The PDK used here is IHP SG13G2 with a modified .lib file: the timing, capacitance and power values were changed, while the .lef, .gds and wire RC files are unchanged. All results below are for the modified .lib, and differ from what the original PDK gives.

## config.mk

```make
export PLATFORM = ihp-sg13g2
export DESIGN_NAME = spi_responder
export DESIGN_NICKNAME = d
export VERILOG_FILES = /design/src/rtl/spi_responder.sv
export SDC_FILE = /design/constraint.sdc
export NUM_CORES = 1
export LEC_CHECK = 0
export ABC_AREA = 0
export BUFFER_PORTS_ARGS = -buffer_cell sg13g2_buf_2
export CORE_MARGIN = 18
export CORE_UTILIZATION = 50
export DETAILED_ROUTE_END_ITERATION = 7
export LIB_FILES = /design/modified/sg13g2_stdcell_typ_1p20V_25C.lib
export PLACE_DENSITY = 0.72
export SKIP_LAST_GASP = 1
export SLEW_MARGIN = 40
export SYNTH_ARGS = -nofsm -noshare
export SYNTH_HDL_FRONTEND = slang
export SYNTH_SLANG_ARGS = --single-unit
```

## constraint.sdc

```tcl
create_clock -name i_clock -period 1.68 [get_ports i_clock]
set_input_delay 0.168 -clock i_clock [delete_from_list [all_inputs] [get_ports i_clock]]
set_output_delay 0.168 -clock i_clock [all_outputs]
set_load 0.005 [all_outputs]
```

## src/rtl/spi_responder.sv

```systemverilog
// SPI mode-0 responder: 16-bit frames (R/W, 7-bit address, 8-bit data), MSB first.
// All SPI inputs are oversampled on i_clock through SYNC_STAGES-deep synchronisers.
// Optional 16x8 register file at 0x00-0x0F, built when SPI_RESPONDER_REGFILE_EN is defined.
module spi_responder #(
   parameter logic [7:0] WHOAMI_VALUE = 8'h5A,
   parameter int         SYNC_STAGES  = 2
) (
   input  logic       i_clock,
   input  logic       i_reset,
   input  logic       i_sclk,
   input  logic       i_cs_n,
   input  logic       i_mosi,
   output logic       o_miso,
   output logic       o_miso_oe,
   output logic       o_wr_valid,
   output logic [6:0] o_wr_addr,
   output logic [7:0] o_wr_data,
   output logic       o_rd_strobe,
   output logic       o_frame_error,
   output logic       o_busy
);

   typedef enum logic [1:0] {IDLE, ADDR, DATA, HOLD} state_t;

   state_t                 state, state_nx;
   logic [SYNC_STAGES-1:0] sclk_sync, cs_sync, mosi_sync, flush;
   logic                   sclk_d, cs_d, armed;
   logic                   sclk_s, cs_s, mosi_s;
   logic                   sclk_rise, sclk_fall, cs_fall;
   logic [3:0]             cnt;
   logic [6:0]             sh;
   logic                   rw;
   logic [6:0]             addr;
   logic [7:0]             tx;
   logic [6:0]             rd_addr;
   logic [7:0]             rd_byte, reg_rd;
   logic                   bit_rise, rd_fire, wr_fire, err_fire;

   assign sclk_s    = sclk_sync[SYNC_STAGES-1];
   assign cs_s      = cs_sync[SYNC_STAGES-1];
   assign mosi_s    = mosi_sync[SYNC_STAGES-1];
   assign sclk_rise = sclk_s & ~sclk_d;
   assign sclk_fall = ~sclk_s & sclk_d;
   // A CS fall only counts once CS has been seen high on real (post-reset) samples,
   // so a frame already in progress when reset is released is ignored.
   assign cs_fall   = armed & cs_d & ~cs_s;
   // Address byte as it stands on the 8th rising edge: bit 15 sits in sh[6].
   assign rd_addr   = {sh[5:0], mosi_s};

   // Synchronisers, edge-detect history and the post-reset arming flag
   always_ff @(posedge i_clock) begin
      if (!i_reset) begin
         sclk_sync <= '0;
         cs_sync   <= '1;
         mosi_sync <= '0;
         flush     <= '0;
         sclk_d    <= 1'b0;
         cs_d      <= 1'b1;
         armed     <= 1'b0;
      end else begin
         sclk_sync <= {sclk_sync[SYNC_STAGES-2:0], i_sclk};
         cs_sync   <= {cs_sync[SYNC_STAGES-2:0], i_cs_n};
         mosi_sync <= {mosi_sync[SYNC_STAGES-2:0], i_mosi};
         flush     <= {flush[SYNC_STAGES-2:0], 1'b1};
         sclk_d    <= sclk_s;
         cs_d      <= cs_s;
         armed     <= armed | (flush[SYNC_STAGES-1] & cs_s);
      end
   end

   // State register
   always_ff @(posedge i_clock) begin
      if (!i_reset) state <= IDLE;
      else          state <= state_nx;
   end

   // Next-state logic; CS always wins over a coincident SCLK edge
   always_comb begin
      state_nx = state;
      case (state)
         IDLE: if (cs_fall) state_nx = ADDR;
         ADDR: if (cs_s) state_nx = IDLE;
               else if (sclk_rise && cnt == 4'd7) state_nx = DATA;
         DATA: if (cs_s) state_nx = IDLE;
               else if (sclk_rise && cnt == 4'd15) state_nx = HOLD;
         HOLD: if (cs_s) state_nx = IDLE;
         default: state_nx = IDLE;
      endcase
   end

   // State-decoded outputs and single-cycle event strobes
   always_comb begin
      o_busy    = (state != IDLE);
      o_miso_oe = (state != IDLE) & ~cs_s;
      bit_rise  = (state == ADDR || state == DATA) && !cs_s && sclk_rise;
      rd_fire   = bit_rise && state == ADDR && cnt == 4'd7 && sh[6];
      wr_fire   = bit_rise && state == DATA && cnt == 4'd15 && !rw;
      err_fire  = cs_s && ((state == ADDR && cnt != 4'd0) || state == DATA);
   end

`ifdef SPI_RESPONDER_REGFILE_EN
   logic [7:0] regs [16];

   // Register file: committed on the same edge that raises o_wr_valid
   always_ff @(posedge i_clock) begin
      if (!i_reset) begin
         for (int i = 0; i < 16; i++) regs[i] <= 8'h00;
      end else if (wr_fire && addr[6:4] == 3'd0) begin
         regs[addr[3:0]] <= {sh, mosi_s};
      end
   end

   assign reg_rd = regs[rd_addr[3:0]];
`else
   assign reg_rd = 8'h00;
`endif

   // Read map
   always_comb begin
      rd_byte = 8'h00;
      if (rd_addr == 7'h78)          rd_byte = WHOAMI_VALUE;
      else if (rd_addr[6:4] == 3'd0) rd_byte = reg_rd;
   end

   // Frame datapath: shift-in, address latch, shift-out and output pulses
   always_ff @(posedge i_clock) begin
      if (!i_reset) begin
         cnt           <= '0;
         sh            <= '0;
         rw            <= 1'b0;
         addr          <= '0;
         tx            <= '0;
         o_miso        <= 1'b0;
         o_wr_valid    <= 1'b0;
         o_rd_strobe   <= 1'b0;
         o_frame_error <= 1'b0;
         o_wr_addr     <= '0;
         o_wr_data     <= '0;
      end else begin
         o_wr_valid    <= wr_fire;
         o_rd_strobe   <= rd_fire;
         o_frame_error <= err_fire;
         if (state == IDLE && cs_fall) cnt <= '0;
         if (bit_rise) begin
            sh  <= {sh[5:0], mosi_s};
            cnt <= cnt + 4'd1;
         end
         if (bit_rise && state == ADDR && cnt == 4'd7) begin
            rw   <= sh[6];
            addr <= rd_addr;
            tx   <= sh[6] ? rd_byte : 8'h00;
         end
         if (wr_fire) begin
            o_wr_addr <= addr;
            o_wr_data <= {sh, mosi_s};
         end
         // MISO carries read data only while in DATA; it is held low otherwise
         if (state == DATA && !cs_s) begin
            if (sclk_fall) begin
               o_miso <= rw & tx[7];
               tx     <= {tx[6:0], 1'b0};
            end
         end else begin
            o_miso <= 1'b0;
         end
      end
   end

endmodule

```

## ihp-sg13g2_excerpts/config.mk

```make
# From ihp-sg13g2/config.mk (excerpt)
# The design's config.mk overrides what is set with ?=.
export DONT_USE_CELLS += \
sg13g2_lgcp_1 \
sg13g2_sighold \
sg13g2_slgcp_1 \
sg13g2_dfrbp_2
export IO_PLACER_V ?= Metal2
export IO_PLACER_H ?= Metal3
export MIN_ROUTING_LAYER    ?= Metal2
export MAX_ROUTING_LAYER    ?= Metal5
```

## ihp-sg13g2_excerpts/tech.lef

```lef
# From ihp-sg13g2/lef/sg13g2_tech.lef (excerpt)
LAYER Metal2
  TYPE ROUTING ;
  DIRECTION VERTICAL ;
  PITCH 0.48 ;
  WIDTH 0.20 ;
END Metal2
LAYER Metal3
  TYPE ROUTING ;
  DIRECTION HORIZONTAL ;
  PITCH 0.42 ;
  WIDTH 0.20 ;
END Metal3
LAYER Metal4
  TYPE ROUTING ;
  DIRECTION VERTICAL ;
  PITCH 0.48 ;
  WIDTH 0.20 ;
END Metal4
LAYER Metal5
  TYPE ROUTING ;
  DIRECTION HORIZONTAL ;
  PITCH 0.42 ;
  WIDTH 0.20 ;
END Metal5
# From ihp-sg13g2/lef/sg13g2_stdcell.lef (excerpt)
SITE CoreSite
  CLASS CORE ;
  SIZE 0.48 BY 3.78 ;
END CoreSite
```

## ihp-sg13g2_excerpts/setRC.tcl

```tcl
# From ihp-sg13g2/setRC.tcl (excerpt)
# kohm/um and pF/um, for estimates until the routed wires are extracted.
set_layer_rc -layer Metal2 -resistance 2.53519E-03 -capacitance 1.69121E-04
set_layer_rc -layer Metal3 -resistance 1.54329E-03 -capacitance 1.82832E-04
set_layer_rc -layer Metal4 -resistance 6.31424E-04 -capacitance 1.66454E-04
set_layer_rc -layer Metal5 -resistance 6.84051E-04 -capacitance 8.57431E-05
set_wire_rc -signal -resistance 2.07259E-03 -capacitance 1.73072E-04
set_wire_rc -clock -resistance 2.48603E-03 -capacitance 1.44812E-04
```

## ihp-sg13g2_excerpts/modified/cells.lib

```liberty
/* Modified .lib (not the original IHP SG13G2 values) */
/* An excerpt, not the whole library; the values are the modified ones that the flow read. Cells:
   for some kinds of gate, the type with the most instances after synthesis of the first run. It
   also covers part of the worst setup path after synthesis of the first run. Delay tables are given
   for some arcs of that path, cut to the rows and columns near its slews and loads. Where several
   tables fit an arc's edges, the slowest sets its delay; tables that set no delay on this path are
   left out. The other tables are samples, cut to their first index points. Everything else is left
   out. */
/* /design/modified/sg13g2_stdcell_typ_1p20V_25C.lib (modified) */
library (sg13g2_stdcell_typ_1p20V_25C) {
  delay_model : table_lookup;
  capacitive_load_unit (1,pf);
  leakage_power_unit : "1pW";
  time_unit : "1ns";
  voltage_unit : "1V";
  input_threshold_pct_fall : 50;
  input_threshold_pct_rise : 50;
  nom_voltage : 1.2;
  output_threshold_pct_fall : 50;
  output_threshold_pct_rise : 50;
  slew_lower_threshold_pct_fall : 20;
  slew_lower_threshold_pct_rise : 20;
  slew_upper_threshold_pct_fall : 80;
  slew_upper_threshold_pct_rise : 80;
  power_lut_template (POWER_7x7ds1) {
    variable_1 : input_transition_time;
    variable_2 : total_output_net_capacitance;
  }
  lu_table_template (TIMING_DELAY_7x7ds1) {
    variable_1 : input_net_transition;
    variable_2 : total_output_net_capacitance;
  }
  power_lut_template (passive_POWER_7x1ds1) {
    variable_1 : input_transition_time;
  }
  cell (sg13g2_a21oi_1) {
    area : 9.072;
    cell_leakage_power : 105.319;
    pin (Y) {
      direction : "output";
      function : "!((A1*A2)+B1)";
      timing () {
        related_pin : "A1";
        timing_sense : negative_unate;
        timing_type : combinational;
        cell_rise (TIMING_DELAY_7x7ds1) {
          index_1 ("0.0186, 0.0966");
          index_2 ("0.001, 0.0234");
          values ( \
            "0.0731799, 0.278777", \
            "0.113331, 0.329413" \
          );
        }
      }
    }
    pin (A1) {
      direction : "input";
      capacitance : 0.0030742;
    }
    pin (A2) {
      direction : "input";
      capacitance : 0.00311048;
    }
    pin (B1) {
      direction : "input";
      capacitance : 0.00293586;
    }
  }
  cell (sg13g2_and2_1) {
    area : 9.072;
    cell_leakage_power : 99.0792;
    pin (X) {
      direction : "output";
      function : "(A*B)";
      timing () {
        related_pin : "B";
        timing_sense : positive_unate;
        timing_type : combinational;
        cell_rise (TIMING_DELAY_7x7ds1) {
          index_1 ("0.0186, 0.0966, 0.174");
          index_2 ("0.001, 0.0234");
          values ( \
            "0.063778, 0.125736", \
            "0.0916038, 0.154273", \
            "0.110574, 0.174321" \
          );
        }
      }
      internal_power () {
        related_pin : "B";
        rise_power (POWER_7x7ds1) {
          index_1 ("0.0186, 0.0966");
          index_2 ("0.001, 0.0234, 0.039");
          values ( \
            "0.00699273, 0.00735288, 0.00735499", \
            "0.00677211, 0.00709452, 0.00718072" \
          );
        }
      }
    }
    pin (A) {
      direction : "input";
      capacitance : 0.00249171;
    }
    pin (B) {
      direction : "input";
      capacitance : 0.0024854;
    }
  }
  cell (sg13g2_buf_1) {
    area : 7.2576;
    cell_leakage_power : 75.0156;
    pin (X) {
      direction : "output";
      function : "A";
    }
    pin (A) {
      direction : "input";
      capacitance : 0.00271607;
    }
  }
  cell (sg13g2_buf_16) {
    area : 45.36;
    pin (X) {
      direction : "output";
      function : "A";
      timing () {
        related_pin : "A";
        timing_sense : positive_unate;
        timing_type : combinational;
        cell_fall (TIMING_DELAY_7x7ds1) {
          index_1 ("0.0186, 0.0966");
          index_2 ("0.001, 0.3744, 0.624");
          values ( \
            "0.099103, 0.203409, 0.25954", \
            "0.157246, 0.263584, 0.319577" \
          );
        }
      }
    }
    pin (A) {
      direction : "input";
      capacitance : 0.0204599;
    }
  }
  cell (sg13g2_buf_8) {
    area : 23.5872;
    pin (X) {
      direction : "output";
      function : "A";
      timing () {
        related_pin : "A";
        timing_sense : positive_unate;
        timing_type : combinational;
        cell_fall (TIMING_DELAY_7x7ds1) {
          index_1 ("0.0186, 0.0966");
          index_2 ("0.001, 0.1872, 0.312");
          values ( \
            "0.0989741, 0.201877, 0.257954", \
            "0.157311, 0.262113, 0.318285" \
          );
        }
      }
    }
    pin (A) {
      direction : "input";
      capacitance : 0.0102789;
    }
  }
  cell (sg13g2_dfrbpq_1) {
    area : 48.9888;
    cell_leakage_power : 643.25;
    pin (Q) {
      direction : "output";
      function : "IQ";
      timing () {
        related_pin : "CLK";
        timing_sense : non_unate;
        timing_type : rising_edge;
        cell_rise (TIMING_DELAY_7x7ds1) {
          index_1 ("0.0186, 0.0966, 0.174");
          index_2 ("0.001, 0.0234, 0.039");
          values ( \
            "0.232905, 0.330118, 0.394659", \
            "0.288886, 0.386956, 0.45167", \
            "0.327132, 0.425023, 0.48972" \
          );
        }
      }
    }
    pin (CLK) {
      direction : "input";
      capacitance : 0.00365598;
      internal_power () {
        rise_power (passive_POWER_7x1ds1) {
          index_1 ("0.0186, 0.0966");
          values ( \
            "0.0106049, 0.0102341" \
          );
        }
      }
    }
    pin (D) {
      direction : "input";
      capacitance : 0.0018739;
    }
    pin (RESET_B) {
      direction : "input";
      capacitance : 0.00671439;
    }
    ff (IQ,IQN) {
      clear : "RESET_B'";
      clocked_on : "CLK";
      next_state : "D";
    }
  }
  cell (sg13g2_inv_1) {
    area : 5.4432;
    cell_leakage_power : 80.6441;
    pin (Y) {
      direction : "output";
      function : "!(A)";
      timing () {
        related_pin : "A";
        timing_sense : negative_unate;
        timing_type : combinational;
        cell_rise (TIMING_DELAY_7x7ds1) {
          index_1 ("0.0186, 0.0966, 0.174");
          index_2 ("0.001, 0.0234, 0.039");
          values ( \
            "0.0333148, 0.137533, 0.207582", \
            "0.0645301, 0.206354, 0.279194", \
            "0.0801241, 0.260869, 0.342204" \
          );
        }
      }
    }
    pin (A) {
      direction : "input";
      capacitance : 0.00324022;
    }
  }
  cell (sg13g2_mux2_1) {
    area : 18.144;
    cell_leakage_power : 182.291;
    pin (X) {
      direction : "output";
      function : "(!S*A0)+(S*A1)";
      timing () {
        related_pin : "S";
        timing_sense : negative_unate;
        timing_type : combinational;
        when : "(A0 * !A1)";
        cell_rise (TIMING_DELAY_7x7ds1) {
          index_1 ("0.0186, 0.0966");
          index_2 ("0.001, 0.0234, 0.039");
          values ( \
            "0.181432, 0.290142, 0.358725", \
            "0.233715, 0.342588, 0.411192" \
          );
        }
      }
      internal_power () {
        related_pin : "S";
        rise_power (POWER_7x7ds1) {
          index_1 ("0.0186, 0.0966");
          index_2 ("0.001, 0.0234, 0.039");
          values ( \
            "0.00671681, 0.00699845, 0.0070188", \
            "0.00664922, 0.00691658, 0.0069598" \
          );
        }
      }
    }
    pin (A0) {
      direction : "input";
      capacitance : 0.0030308;
    }
    pin (A1) {
      direction : "input";
      capacitance : 0.00314422;
    }
    pin (S) {
      direction : "input";
      capacitance : 0.00550484;
    }
  }
  cell (sg13g2_nand2_1) {
    area : 7.2576;
    cell_leakage_power : 69.8712;
    pin (Y) {
      direction : "output";
      function : "!(A*B)";
    }
    pin (A) {
      direction : "input";
      capacitance : 0.00395372;
    }
    pin (B) {
      direction : "input";
      capacitance : 0.00408002;
    }
  }
  cell (sg13g2_nand3_1) {
    area : 9.072;
    pin (Y) {
      direction : "output";
      function : "!(A*B*C)";
      timing () {
        related_pin : "C";
        timing_sense : negative_unate;
        timing_type : combinational;
        cell_fall (TIMING_DELAY_7x7ds1) {
          index_1 ("0.0966, 0.174");
          index_2 ("0.001, 0.0234");
          values ( \
            "0.116879, 0.315506", \
            "0.140843, 0.352758" \
          );
        }
      }
    }
    pin (A) {
      direction : "input";
      capacitance : 0.00394528;
    }
    pin (B) {
      direction : "input";
      capacitance : 0.004123;
    }
    pin (C) {
      direction : "input";
      capacitance : 0.00408146;
    }
  }
  cell (sg13g2_nor2_1) {
    area : 7.2576;
    cell_leakage_power : 60.5342;
    pin (Y) {
      direction : "output";
      function : "!(A+B)";
      timing () {
        related_pin : "A";
        timing_sense : negative_unate;
        timing_type : combinational;
        cell_rise (TIMING_DELAY_7x7ds1) {
          index_1 ("0.0186, 0.0966");
          index_2 ("0.001, 0.0234");
          values ( \
            "0.0406895, 0.167729", \
            "0.0636423, 0.197919" \
          );
        }
      }
    }
    pin (A) {
      direction : "input";
      capacitance : 0.00282783;
    }
    pin (B) {
      direction : "input";
      capacitance : 0.00271473;
    }
  }
  cell (sg13g2_o21ai_1) {
    area : 9.072;
    cell_leakage_power : 100.046;
    pin (Y) {
      direction : "output";
      function : "!((A1+A2)*B1)";
      timing () {
        related_pin : "A1";
        timing_sense : negative_unate;
        timing_type : combinational;
        cell_rise (TIMING_DELAY_7x7ds1) {
          index_1 ("0.0186, 0.0966, 0.174");
          index_2 ("0.001, 0.0234");
          values ( \
            "0.0634994, 0.212446", \
            "0.0905809, 0.24323", \
            "0.10819, 0.269577" \
          );
        }
      }
    }
    pin (A1) {
      direction : "input";
      capacitance : 0.0043493;
    }
    pin (A2) {
      direction : "input";
      capacitance : 0.00430937;
    }
    pin (B1) {
      direction : "input";
      capacitance : 0.00414042;
    }
  }
  cell (sg13g2_or2_1) {
    area : 9.072;
    pin (X) {
      direction : "output";
      function : "(A+B)";
      timing () {
        related_pin : "B";
        timing_sense : positive_unate;
        timing_type : combinational;
        cell_fall (TIMING_DELAY_7x7ds1) {
          index_1 ("0.174, 0.3294");
          index_2 ("0.001, 0.0234");
          values ( \
            "0.205342, 0.303394", \
            "0.25362, 0.356079" \
          );
        }
      }
    }
    pin (A) {
      direction : "input";
      capacitance : 0.00261688;
    }
    pin (B) {
      direction : "input";
      capacitance : 0.00243495;
    }
  }
  cell (sg13g2_or3_1) {
    area : 12.7008;
    cell_leakage_power : 87.7846;
    pin (X) {
      direction : "output";
      function : "(A+B+C)";
    }
    pin (A) {
      direction : "input";
      capacitance : 0.00274988;
    }
    pin (B) {
      direction : "input";
      capacitance : 0.00267929;
    }
    pin (C) {
      direction : "input";
      capacitance : 0.00254726;
    }
  }
  cell (sg13g2_tiehi) {
    area : 7.2576;
    cell_leakage_power : 73.1633;
    pin (L_HI) {
      direction : "output";
      function : "1";
    }
  }
  cell (sg13g2_xnor2_1) {
    area : 14.5152;
    cell_leakage_power : 237.616;
    pin (Y) {
      direction : "output";
      function : "!(A^B)";
      timing () {
        related_pin : "A";
        timing_sense : non_unate;
        timing_type : combinational;
        cell_rise (TIMING_DELAY_7x7ds1) {
          index_1 ("0.0186, 0.0966, 0.174");
          index_2 ("0.001, 0.0234, 0.039");
          values ( \
            "0.0794183, 0.272166, 0.403467", \
            "0.119629, 0.319131, 0.450963", \
            "0.144609, 0.359696, 0.492667" \
          );
        }
      }
    }
    pin (A) {
      direction : "input";
      capacitance : 0.00550935;
    }
    pin (B) {
      direction : "input";
      capacitance : 0.00498654;
    }
  }
}
```

# results with the modified .lib
---- Word-level counts from Yosys, hierarchy flattened ----
Cells that the tools add are included.
storage, ports and cells
  latch bits .............................. 0
  input port bits ......................... 5
  memory bits (read-only) ................. 0
  word-level logic and storage cells ...... 81
  RAM bits ................................ 0
  register bits after elaboration ......... 59
  memories kept ........................... 0
  output and inout port bits .............. 21
operators by class
  equality and inequality tests ........... 10
  bitwise logic cells ..................... 11
  div/mod/pow operators ................... 0
  $lt $le $gt $ge ......................... 0
  muxes and demuxes ....................... 15
  reduce and logical (&&, ||, !) cells .... 24
  multipliers ............................. 0
  shift-type cells ........................ 0
  add/subtract/negate cells ............... 1
operators by type and width
  cell                                                  count
  two-way mux 8 bit                                     4
  logical AND 1 bit                                     14
  two-way mux 2 bit                                     6
  two-way mux 4 bit                                     2
  case mux 2 bit (4 select lines)                       1
  AND 1 bit                                             7
  equality test 7 bit (second input constant)           1
  two-way mux 7 bit                                     1
  != test 3 bit (second input constant)                 2
  adder 4 x 1 -> 4 bit (second input constant)          1
  equality test 2 bit (second input constant)           2
  equality test 4 x 3 -> 1 bit (second input constant)  1
  equality test 4 bit (second input constant)           1
  != test 2 bit (second input constant)                 2
  AND reduction 4 bit                                   1
  nonzero test 2 bit                                    2
  nonzero test 4 bit                                    1
  inverter 1 bit                                        3
  equality test 2 x 1 -> 1 bit (second input constant)  1
  zero test 1 bit                                       2
  zero test 2 bit                                       1
  logical OR 1 bit                                      2
  AND reduction 2 bit                                   1
  two-way mux 1 bit                                     1
  OR 1 bit                                              1

---- Logic depth before layout (Yosys ltp) ----
Gate-level depths: netlist of the first run.
  word-level depth ........................ 9
  gate-level depth with buffers ........... 7
  mapped depth without buffers ............ 5

---- Least setup slack after synthesis of the first run ----
OpenSTA, ideal clock, no wires.
  path kind ............................... register to register
  start point ............................. register cnt[0]
  end point ............................... register o_wr_addr[0]
  path buffers ............................ 2
  path slack .............................. -121 ps
  setup time .............................. 175 ps
  data arrival time ....................... 1626 ps
  period minus slack after synthesis ...... 1801 ps
  required time ........................... 1505 ps
  cell stages (with the launch flop) ...... 8
  path through ............................ dfrbpq_1 > nand3_1 > or2_1 > nand2b_2 > buf_8 > buf_16 > mux2_1 > and2_1
on the way
  word-level cells in the longest chain between the ends .. 3
RTL lines
  element                         line  source
  start, declared                 30    logic [3:0] cnt;
  start signal, assigned          146   cnt <= cnt + 4'd1;
  equality test 4 bit             97    wr_fire = bit_rise && state == DATA && cnt == 4'd15 && !rw;
  logical AND 1 bit (2 in a row)  97
  end signal, assigned            154   o_wr_addr <= addr;
  end, declared                   16    output logic [6:0] o_wr_addr,
Every way passes these cells.
A chain may end at the register's enable or synchronous reset.

---- Worst setup path after layout of the first run ----
  start point ............................. register cnt[1]
  end point ............................... register o_wr_data[1]
on the way
  word-level cells in the longest chain between the ends .. 3
RTL lines
  element                         line  source
  equality test 4 bit             97
  logical AND 1 bit (2 in a row)  97
  end signal, assigned            155   o_wr_data <= {sh, mosi_s};
  end, declared                   17    output logic [7:0] o_wr_data,
Every way passes these cells.

---- Cells and area after synthesis of the first run, for the excerpt's cell types ----
cells by type
  cell                           count  area (µm²)
  dfrbpq_1                       59     2890.3
  and2_1                         33     299.4
  mux2_1                         23     417.3
  a21oi_1                        22     199.6
  nand2_1                        15     108.9
  o21ai_1                        10     90.7
  nor2_1                         10     72.6
  buf_1                          8      58.1
  nand3_1                        5      45.4
  inv_1                          4      21.8
  buf_16                         1      45.4
  buf_8                          1      23.6
  xnor2_1                        1      14.5
  or3_1                          1      12.7
  or2_1                          1      9.1
  tiehi                          1      7.3
  types not in the excerpt (14)  39     429.9
  total                          234    4746.3

---- Slew, load and delay along the worst setup path after synthesis of the first run ----
OpenSTA, ideal clock, no wires.
launch
  path kind ............................... register to register
  launch clock arrival .................... 0.0000 ns
arc by arc
  cell      arc       transitions   input transition (ns)  load capacitance (pF)  cell delay (ns)  output arrival (ns)
  dfrbpq_1  CLK to Q  rise to rise  0.0000                 0.0255                 0.3253           0.3253
  nand3_1   C to Y    rise to fall  0.1663                 0.0130                 0.2514           0.5767
  or2_1     B to X    fall to fall  0.2045                 0.0101                 0.2550           0.8317
  nand2b_2  A_N to Y  fall to fall  0.0776                 0.0101                 0.1887           1.0204
  buf_8     A to X    fall to fall  0.0891                 0.0528                 0.1808           1.2012
  buf_16    A to X    fall to fall  0.0583                 0.0517                 0.1430           1.3442
  mux2_1    S to X    fall to rise  0.0422                 0.0025                 0.2047           1.5489
  and2_1    B to X    rise to rise  0.0504                 0.0019                 0.0775           1.6264
end of the path
  data arrival time ....................... 1.6264 ns
  required time ........................... 1.5050 ns
  path slack .............................. -0.1214 ns

# results with the modified .lib
==> results of run 1 <==
-- metrics by stage --
step / total power, µW / TNS [ns] / util / worst slack [ns]
after floorplan: 1880 / -0.521 / - / -0.0580
after global placement: 1890 / -0.784 / 0.606 / -0.0681
after detailed placement: 1900 / -1.04 / 0.606 / -0.0783
after CTS: 3010 / -1.24 / 0.670 / -0.0854
after global routing: 3090 / -6.73 / 0.676 / -0.268
final: 2990 / -2.21 / 0.676 / -0.134
-- critical path, cell delays in order, from the launching register on --
cell and delay, ns:
dfrbpq_2 0.31, nand3_1 0.26, or2_1 0.26, nand2b_2 0.26
buf_4 0.24, mux2_1 0.23, and2_1 0.09
-- area by class of cell --
class	count	area [µm²]
inverter	4	21.8
sequential	59	2900
fill	447	2970
clock inverter	5	27.2
clock buffer	27	464
multi-input combinational	156	1670
tie	59	428
timing repair buffer	70	684
-- layer usage --
layer | track usage | vias to the layer above | part of all wire
Metal1 | - | 1062 | -
Metal2 | 0.159 | 788 | 0.55
Metal3 | 0.100 | 33 | 0.43
Metal4 | 0.00213 | 0 | 0.022
Metal5 | 0 | - | 0
-- registers in the layout (all words and copies together) (netlist names) --
signal / cells
o_wr_data: 8
tx: 8
addr: 7
o_wr_addr: 7
sh: 7
cnt: 4
cs_sync: 2
flush: 2
mosi_sync: 2
sclk_sync: 2
state: 2
armed: 1
cs_d: 1
o_frame_error: 1
o_miso: 1
o_rd_strobe: 1
o_wr_valid: 1
rw: 1
sclk_d: 1
-- path summary, 6_finish.rpt --
kind | depth (start not counted) | start | end | slack [ns]
setup / recovery | 6 | cnt[1]$_SDFFE_PN0P_ | o_wr_data[1]$_SDFFE_PN0P_ | -0.13
hold / removal | 3 | i_mosi | mosi_sync[0]$_SDFF_PN0_ | 0.36
setup reg to reg | 6 | cnt[1]$_SDFFE_PN0P_ | o_wr_data[1]$_SDFFE_PN0P_ | -0.13
hold reg to reg | 1 | mosi_sync[0]$_SDFF_PN0_ | mosi_sync[1]$_SDFF_PN0_ | 0.37
-- power by group through the flow --
stage / registers, µW / logic (µW) / clock network, µW
floorplan: 1850 / 34.7 / 0
global placement: 1850 / 44.7 / 0
detailed placement: 1850 / 45.3 / 0
CTS: 1810 / 49.9 / 1150
global route: 1810 / 59.9 / 1220
finish: 1820 / 52.0 / 1130
-- cell families (layout without fill, tap and decap cells) --
kind of cell / count (synthesis) / after routing / synth area share
muxes: 23 / 23 / 0.0879
DFF: 59 / 59 / 0.609
other: 1 / 59 / 0.00153
buffers and inverters: 18 / 106 / 0.0413
xor gates and xnor gates: 1 / 1 / 0.00306
AOI/OAI and AO/OA: 36 / 36 / 0.0703
and+or+nand+nor: 96 / 96 / 0.187
-- Yosys cell counts, drive strengths merged --
cell type	instances
dfrbpq	59
and2	33
mux2	23
a21oi	22
nand2	15
buf	14
nand2b	14
nor2	10
o21ai	10
nand3	5
a22oi	4
inv	4
nor3	4
nor4	4
nand3b	3
and4	2
nor2b	2
and3	1
nand4	1
or2	1
or3	1
tiehi	1
xnor2	1
-- what timing repair did --
| action | CTS | global route |
|---|---|---|
| gates cloned | 0 | 0 |
| endpoints found under the hold margin | 5 | 0 |
| gates resized for setup | 5 | 8 |
| setup buffers | 1 | 3 |
| pin swaps | 2 | 10 |
| setup endpoints to repair | 27 | 37 |
| hold buffers | 4 | 0 |
==> run_results.csv, run 1 <==
group,metric,value,unit
clock_network,clk_path_buf_depth,2,
sta,fmaxAchievable,0.551,GHz
routing,routed_wl,7.43,mm
finish,final_common_cell,"tiehi",
min_path,hp-class,"in -> reg",
floorplanning,die_h,133,µm
sta,tightest_slew,0.346,ns
power,net-switching-power,530,µW
yosys,yosysTopAreaCellShare,0.609,
setup_path,crit_type,"reg -> reg",
routing,route.metal3.wl,3.17,mm
routing,drc,0,
routing,vias_per_cell,4.96,
grt,overflow,0,
floorplanning,std_cell_rows,25,
yosys,yosysTopAreaCell,"dfrbpq_1",
routing,vias,1883,
yosys,ys_ff_latch,59,
sta,fin_crit_sh,1.08,
power,pwr-share-seq,0.607,
setup_path,worst_setup_path_start_kind,"register",
setup_path,end_kind,"register",
sta,max-slew-margin-rel,0.862,
place,numPortBuffers,25,
floorplanning,core,9160,µm²
place,dpl.cell_count,341,
grt,grt_util_all_layers,0.0635,
finish,areaGrowthSynthToFinish,30.5,%
floorplanning,die_w,133,µm
sta,hold_viol,0,
finish,diodes,0,
power,p_clk_frac,0.376,
sta,hold_slack,0.357,ns
place,gp_congestion,0.469,
floorplanning,start_util,0.518,
power,power_density,483,nW/µm²
yosys,synth.top_cells.by_area,"dfrbpq_1 (61%), mux2_1 (8.8%), and2_1 (6.3%), a21oi_1 (4.2%), nand2b_1 (2.5%)",
floorplanning,tapCellCount,0,
outcome,status,"finished with violations",
power,p_comb_frac,0.017,
routing,drt-metal2-wl,4.10,mm
yosys,netlist_instances,234,
clock_network,cts_sinks,59,
grt,antenna_found_initial,0,
clock_network,h-tree-depth,4,
sta,final-setup-viol-count,27,
yosys,yosys_warnings,1,
routing,ant_nets,0,
finish,drive_above_1_share,0.171,
power,p_sw_frac,0.177,
sta,fin_crit,1.81,ns
setup_path,cp_data_arrival_time,2.25,ns
job,maxCapViolCount,0,
power,leakage,0.253,µW
place,hpwlAfterDp,5.47,mm
setup_path,cp.required,2.12,ns
routing,first_pass_iters,4,
outcome,violations,"max-fanout violations, negative setup slack",
routing,drt-wirelength-per-cell,19.5,µm
sta,skew,0.00639,ns
grt,grt_pass1_wl,12.3,mm
finish,fin_area,6190,µm²
power,internal_power,2460,µW
sta,maxSlewViolCount,0,
floorplanning,die-area,17800,µm²
routing,drtIter0Drc,77,
yosys,synth-seq-area-share,0.609,
clock_network,insertion_delay,0.61,ns
sta,setup_ws,-0.134,ns
yosys,syn_area_per_cell,20.3,µm²
setup_path,critPathMaxFanout,5,
yosys,netlist_area,4750,µm²
grt,grt_pass1_vias,1997,
clock_network,numCtsBuffers,17,
finish,final_cells,380,
finish,finalNetCount,372,
sta,drv_fanout,1,
yosys,ys_types,30,
finish,final_cell_mix,"tiehi (59), dfrbpq_1 (53), buf_1 (40)",
floorplanning,io_pins,26,
place,dpl-instance-area,5550,µm²
clock_network,clk_pin_slew_worst_paths,0.06,ns
sta,rsz0062_at_grt,"yes",
clock_network,cts_root_buf,"buf_4",
clock_network,cts_tree,"built",
routing,route.metal4.wl,161,µm
grt,grt_max_degree,17,
power,ir_drop,0.00619,V
No activity file was read; power rests on OpenSTA's default activity.
==> run 2, diff against run 1 <==
Settings changed: REMOVE_ABC_BUFFERS from default to 1.
# results with the modified .lib
==> run 2 against run 1 <==
The run still ends with max-fanout violations, negative setup slack unresolved. Clock-buffer cell count fell by 10. Worst setup slack improved by 0.048 ns. Sequential share of layout area rose by 0.41 points. Utilization fell by 0.67 points. Design area fell by 1.0%. Global-route usage fell by 0.22 points. Combinational power rose by 3%. Non-clock buffer count rose by 1. Clock skew fell by 0.0012 ns. Largest cell class unchanged. Highest routed layer unchanged.
==> run_results.csv, run 2 (synthesis gave the netlist of run 1 again) <==
group,metric,value,unit
floorplanning,die_h,133,µm
power,pwr-share-seq,0.622,
setup_path,end_kind,"register",
power,p_sw_frac,0.174,
place,hpwlAfterDp,5.22,mm
place,gp_congestion,0.456,
power,p_clk_frac,0.360,
place,dpl-instance-area,5560,µm²
floorplanning,die-area,17800,µm²
setup_path,crit_type,"reg -> reg",
floorplanning,die_w,133,µm
routing,vias,1896,
finish,drive_above_1_share,0.164,
clock_network,h-tree-depth,4,
routing,routed_wl,7.02,mm
sta,setup_ws,-0.0863,ns
setup_path,cp_data_arrival_time,2.20,ns
grt,antenna_found_initial,0,
routing,drtIter0Drc,177,
power,leakage,0.260,µW
clock_network,cts_tree,"built",
min_path,hp-class,"in -> reg",
sta,hold_viol,0,
routing,drc,0,
setup_path,worst_setup_path_start_kind,"register",
outcome,status,"finished with violations",
setup_path,crit_buf_inv,1,
sta,fin_crit,1.77,ns
finish,final_common_cell,"tiehi",
routing,vias_per_cell,5.11,
floorplanning,std_cell_rows,25,
setup_path,cp_top_family,"simple AND/OR/NAND/NOR gates",
sta,max-slew-margin-rel,0.861,
setup_path,critical_path.max_stage_delay,0.31,ns
clock_network,cts_sinks,59,
grt,overflow,0,
grt,grt_max_degree,17,
floorplanning,core,9160,µm²
grt,grt_pass1_wl,11.8,mm
power,net-switching-power,508,µW
clock_network,clk_pin_slew_worst_paths,0.06,ns
sta,fmaxAchievable,0.566,GHz
sta,drv_fanout,1,
clock_network,insertion_delay,0.61,ns
setup_path,crit_chain,"nand3_1 -> or2_1 -> nand2b_2 -> buf_2 -> mux2_1 -> and2_1",
power,power_density,477,nW/µm²
sta,fin_crit_sh,1.05,
grt,grt_util_all_layers,0.0613,
sta,tightest_slew,0.349,ns
sta,maxSlewViolCount,0,
outcome,violations,"max-fanout violations, negative setup slack",
floorplanning,tapCellCount,0,
clock_network,numCtsBuffers,17,
setup_path,slowest_stage,"dfrbpq_2",
power,p_comb_frac,0.018,
sta,fin_tns_setup,-1.40,ns
finish,final_cell_mix,"tiehi (59), dfrbpq_1 (55), and2_1 (33)",
power,ir_drop,0.00344,V
routing,first_pass_iters,4,
sta,final-setup-viol-count,29,
finish,fin_area,6130,µm²
floorplanning,start_util,0.518,
power,internal_power,2410,µW
sta,rsz0062_at_grt,"yes",
sta,skew,0.00516,ns
finish,areaGrowthSynthToFinish,29.2,%
finish,diodes,0,
floorplanning,io_pins,26,
setup_path,critPathMaxFanout,3,
setup_path,cp.required,2.12,ns
finish,fill_cells,450,
routing,drt-wirelength-per-cell,18.9,µm
finish,reg_top3,"o_wr_data: 8 flops, tx: 8 flops",
routing,ant_nets,0,
place,numPortBuffers,25,
finish,finalNetCount,373,
clock_network,clk_path_buf_depth,2,
clock_network,cts_root_buf,"buf_4",
grt,grt_pass1_vias,1998,
job,maxCapViolCount,0,
[run 2: worst paths after layout]
path	startpoint	end	slack, ns	cells past startpoint
hold reg to reg	mosi_sync[0]$_SDFF_PN0_	mosi_sync[1]$_SDFF_PN0_	0.36	1
setup / recovery	cnt[2]$_SDFFE_PN0P_	o_wr_addr[1]$_SDFFE_PN0P_	-0.09	6
setup reg to reg	cnt[2]$_SDFFE_PN0P_	o_wr_addr[1]$_SDFFE_PN0P_	-0.09	6
hold / removal	i_mosi	mosi_sync[0]$_SDFF_PN0_	0.36	3
[run 2: final cells by class]
type | count | area (µm²) | area share
sequential | 59 | 2900 | 0.473
clock inverter | 5 | 27.2 | 0.00444
multi-input combinational | 156 | 1650 | 0.270
inverter | 4 | 21.8 | 0.00355
tie | 59 | 428 | 0.0698
timing repair buffer | 71 | 711 | 0.116
clock buffer | 17 | 392 | 0.0639
[run 2: power by group through the flow]
| stage | registers (µW) | clock network (µW) | logic, µW |
|---|---|---|---|
| 2_1_floorplan | 1850 | 0 | 27.2 |
| 3_3_place_gp | 1850 | 0 | 45.7 |
| 3_5_place_dp | 1850 | 0 | 45.9 |
| 4_1_cts | 1820 | 1080 | 51.8 |
| 5_1_grt | 1810 | 1150 | 61.8 |
| 6_report | 1820 | 1050 | 53.5 |
[run 2: what timing repair did]
| action | CTS | global route |
|---|---|---|
| cloned | 0 | 0 |
| endpoints found under the setup margin | 21 | 42 |
| endpoints found under the hold margin | 4 | 0 |
| pin swaps | 2 | 2 |
| hold buffers | 5 | 0 |
| resized for setup | 3 | 3 |
| setup buffers | 7 | 0 |
[run 2: tightest hold or removal path, stage by stage]
cell	delay, ns
dlygate4sd3_1	0.56
buf_2	0.13
and2_1	0.06
[run 2: metrics by stage]
step | power [µW] | instances | utilization | hold WS [ns] | setup slack [ns]
5_1_grt | 3020 | 371 | 0.669 | 0.338 | -0.159
3_3_place_gp | 1900 | 337 | 0.606 | 0.341 | 0.0280
4_1_cts | 2950 | 371 | 0.667 | 0.343 | -0.0208
3_5_place_dp | 1900 | 337 | 0.606 | 0.342 | -0.0191
6_report | 2920 | 371 | 0.669 | 0.360 | -0.0863
2_1_floorplan | 1880 | 278 | - | 0.216 | -0.422
[run 2: routing by layer]
| metal | track usage | routed length (µm) | vias up | part of all wire |
|---|---|---|---|---|
| Metal1 | - | - | 1053 | - |
| Metal2 | 0.162 | 3910 | 792 | 0.56 |
| Metal3 | 0.0922 | 2890 | 51 | 0.41 |
| Metal4 | 0 | 224 | 0 | 0.032 |
| Metal5 | 0 | 0 | - | 0 |
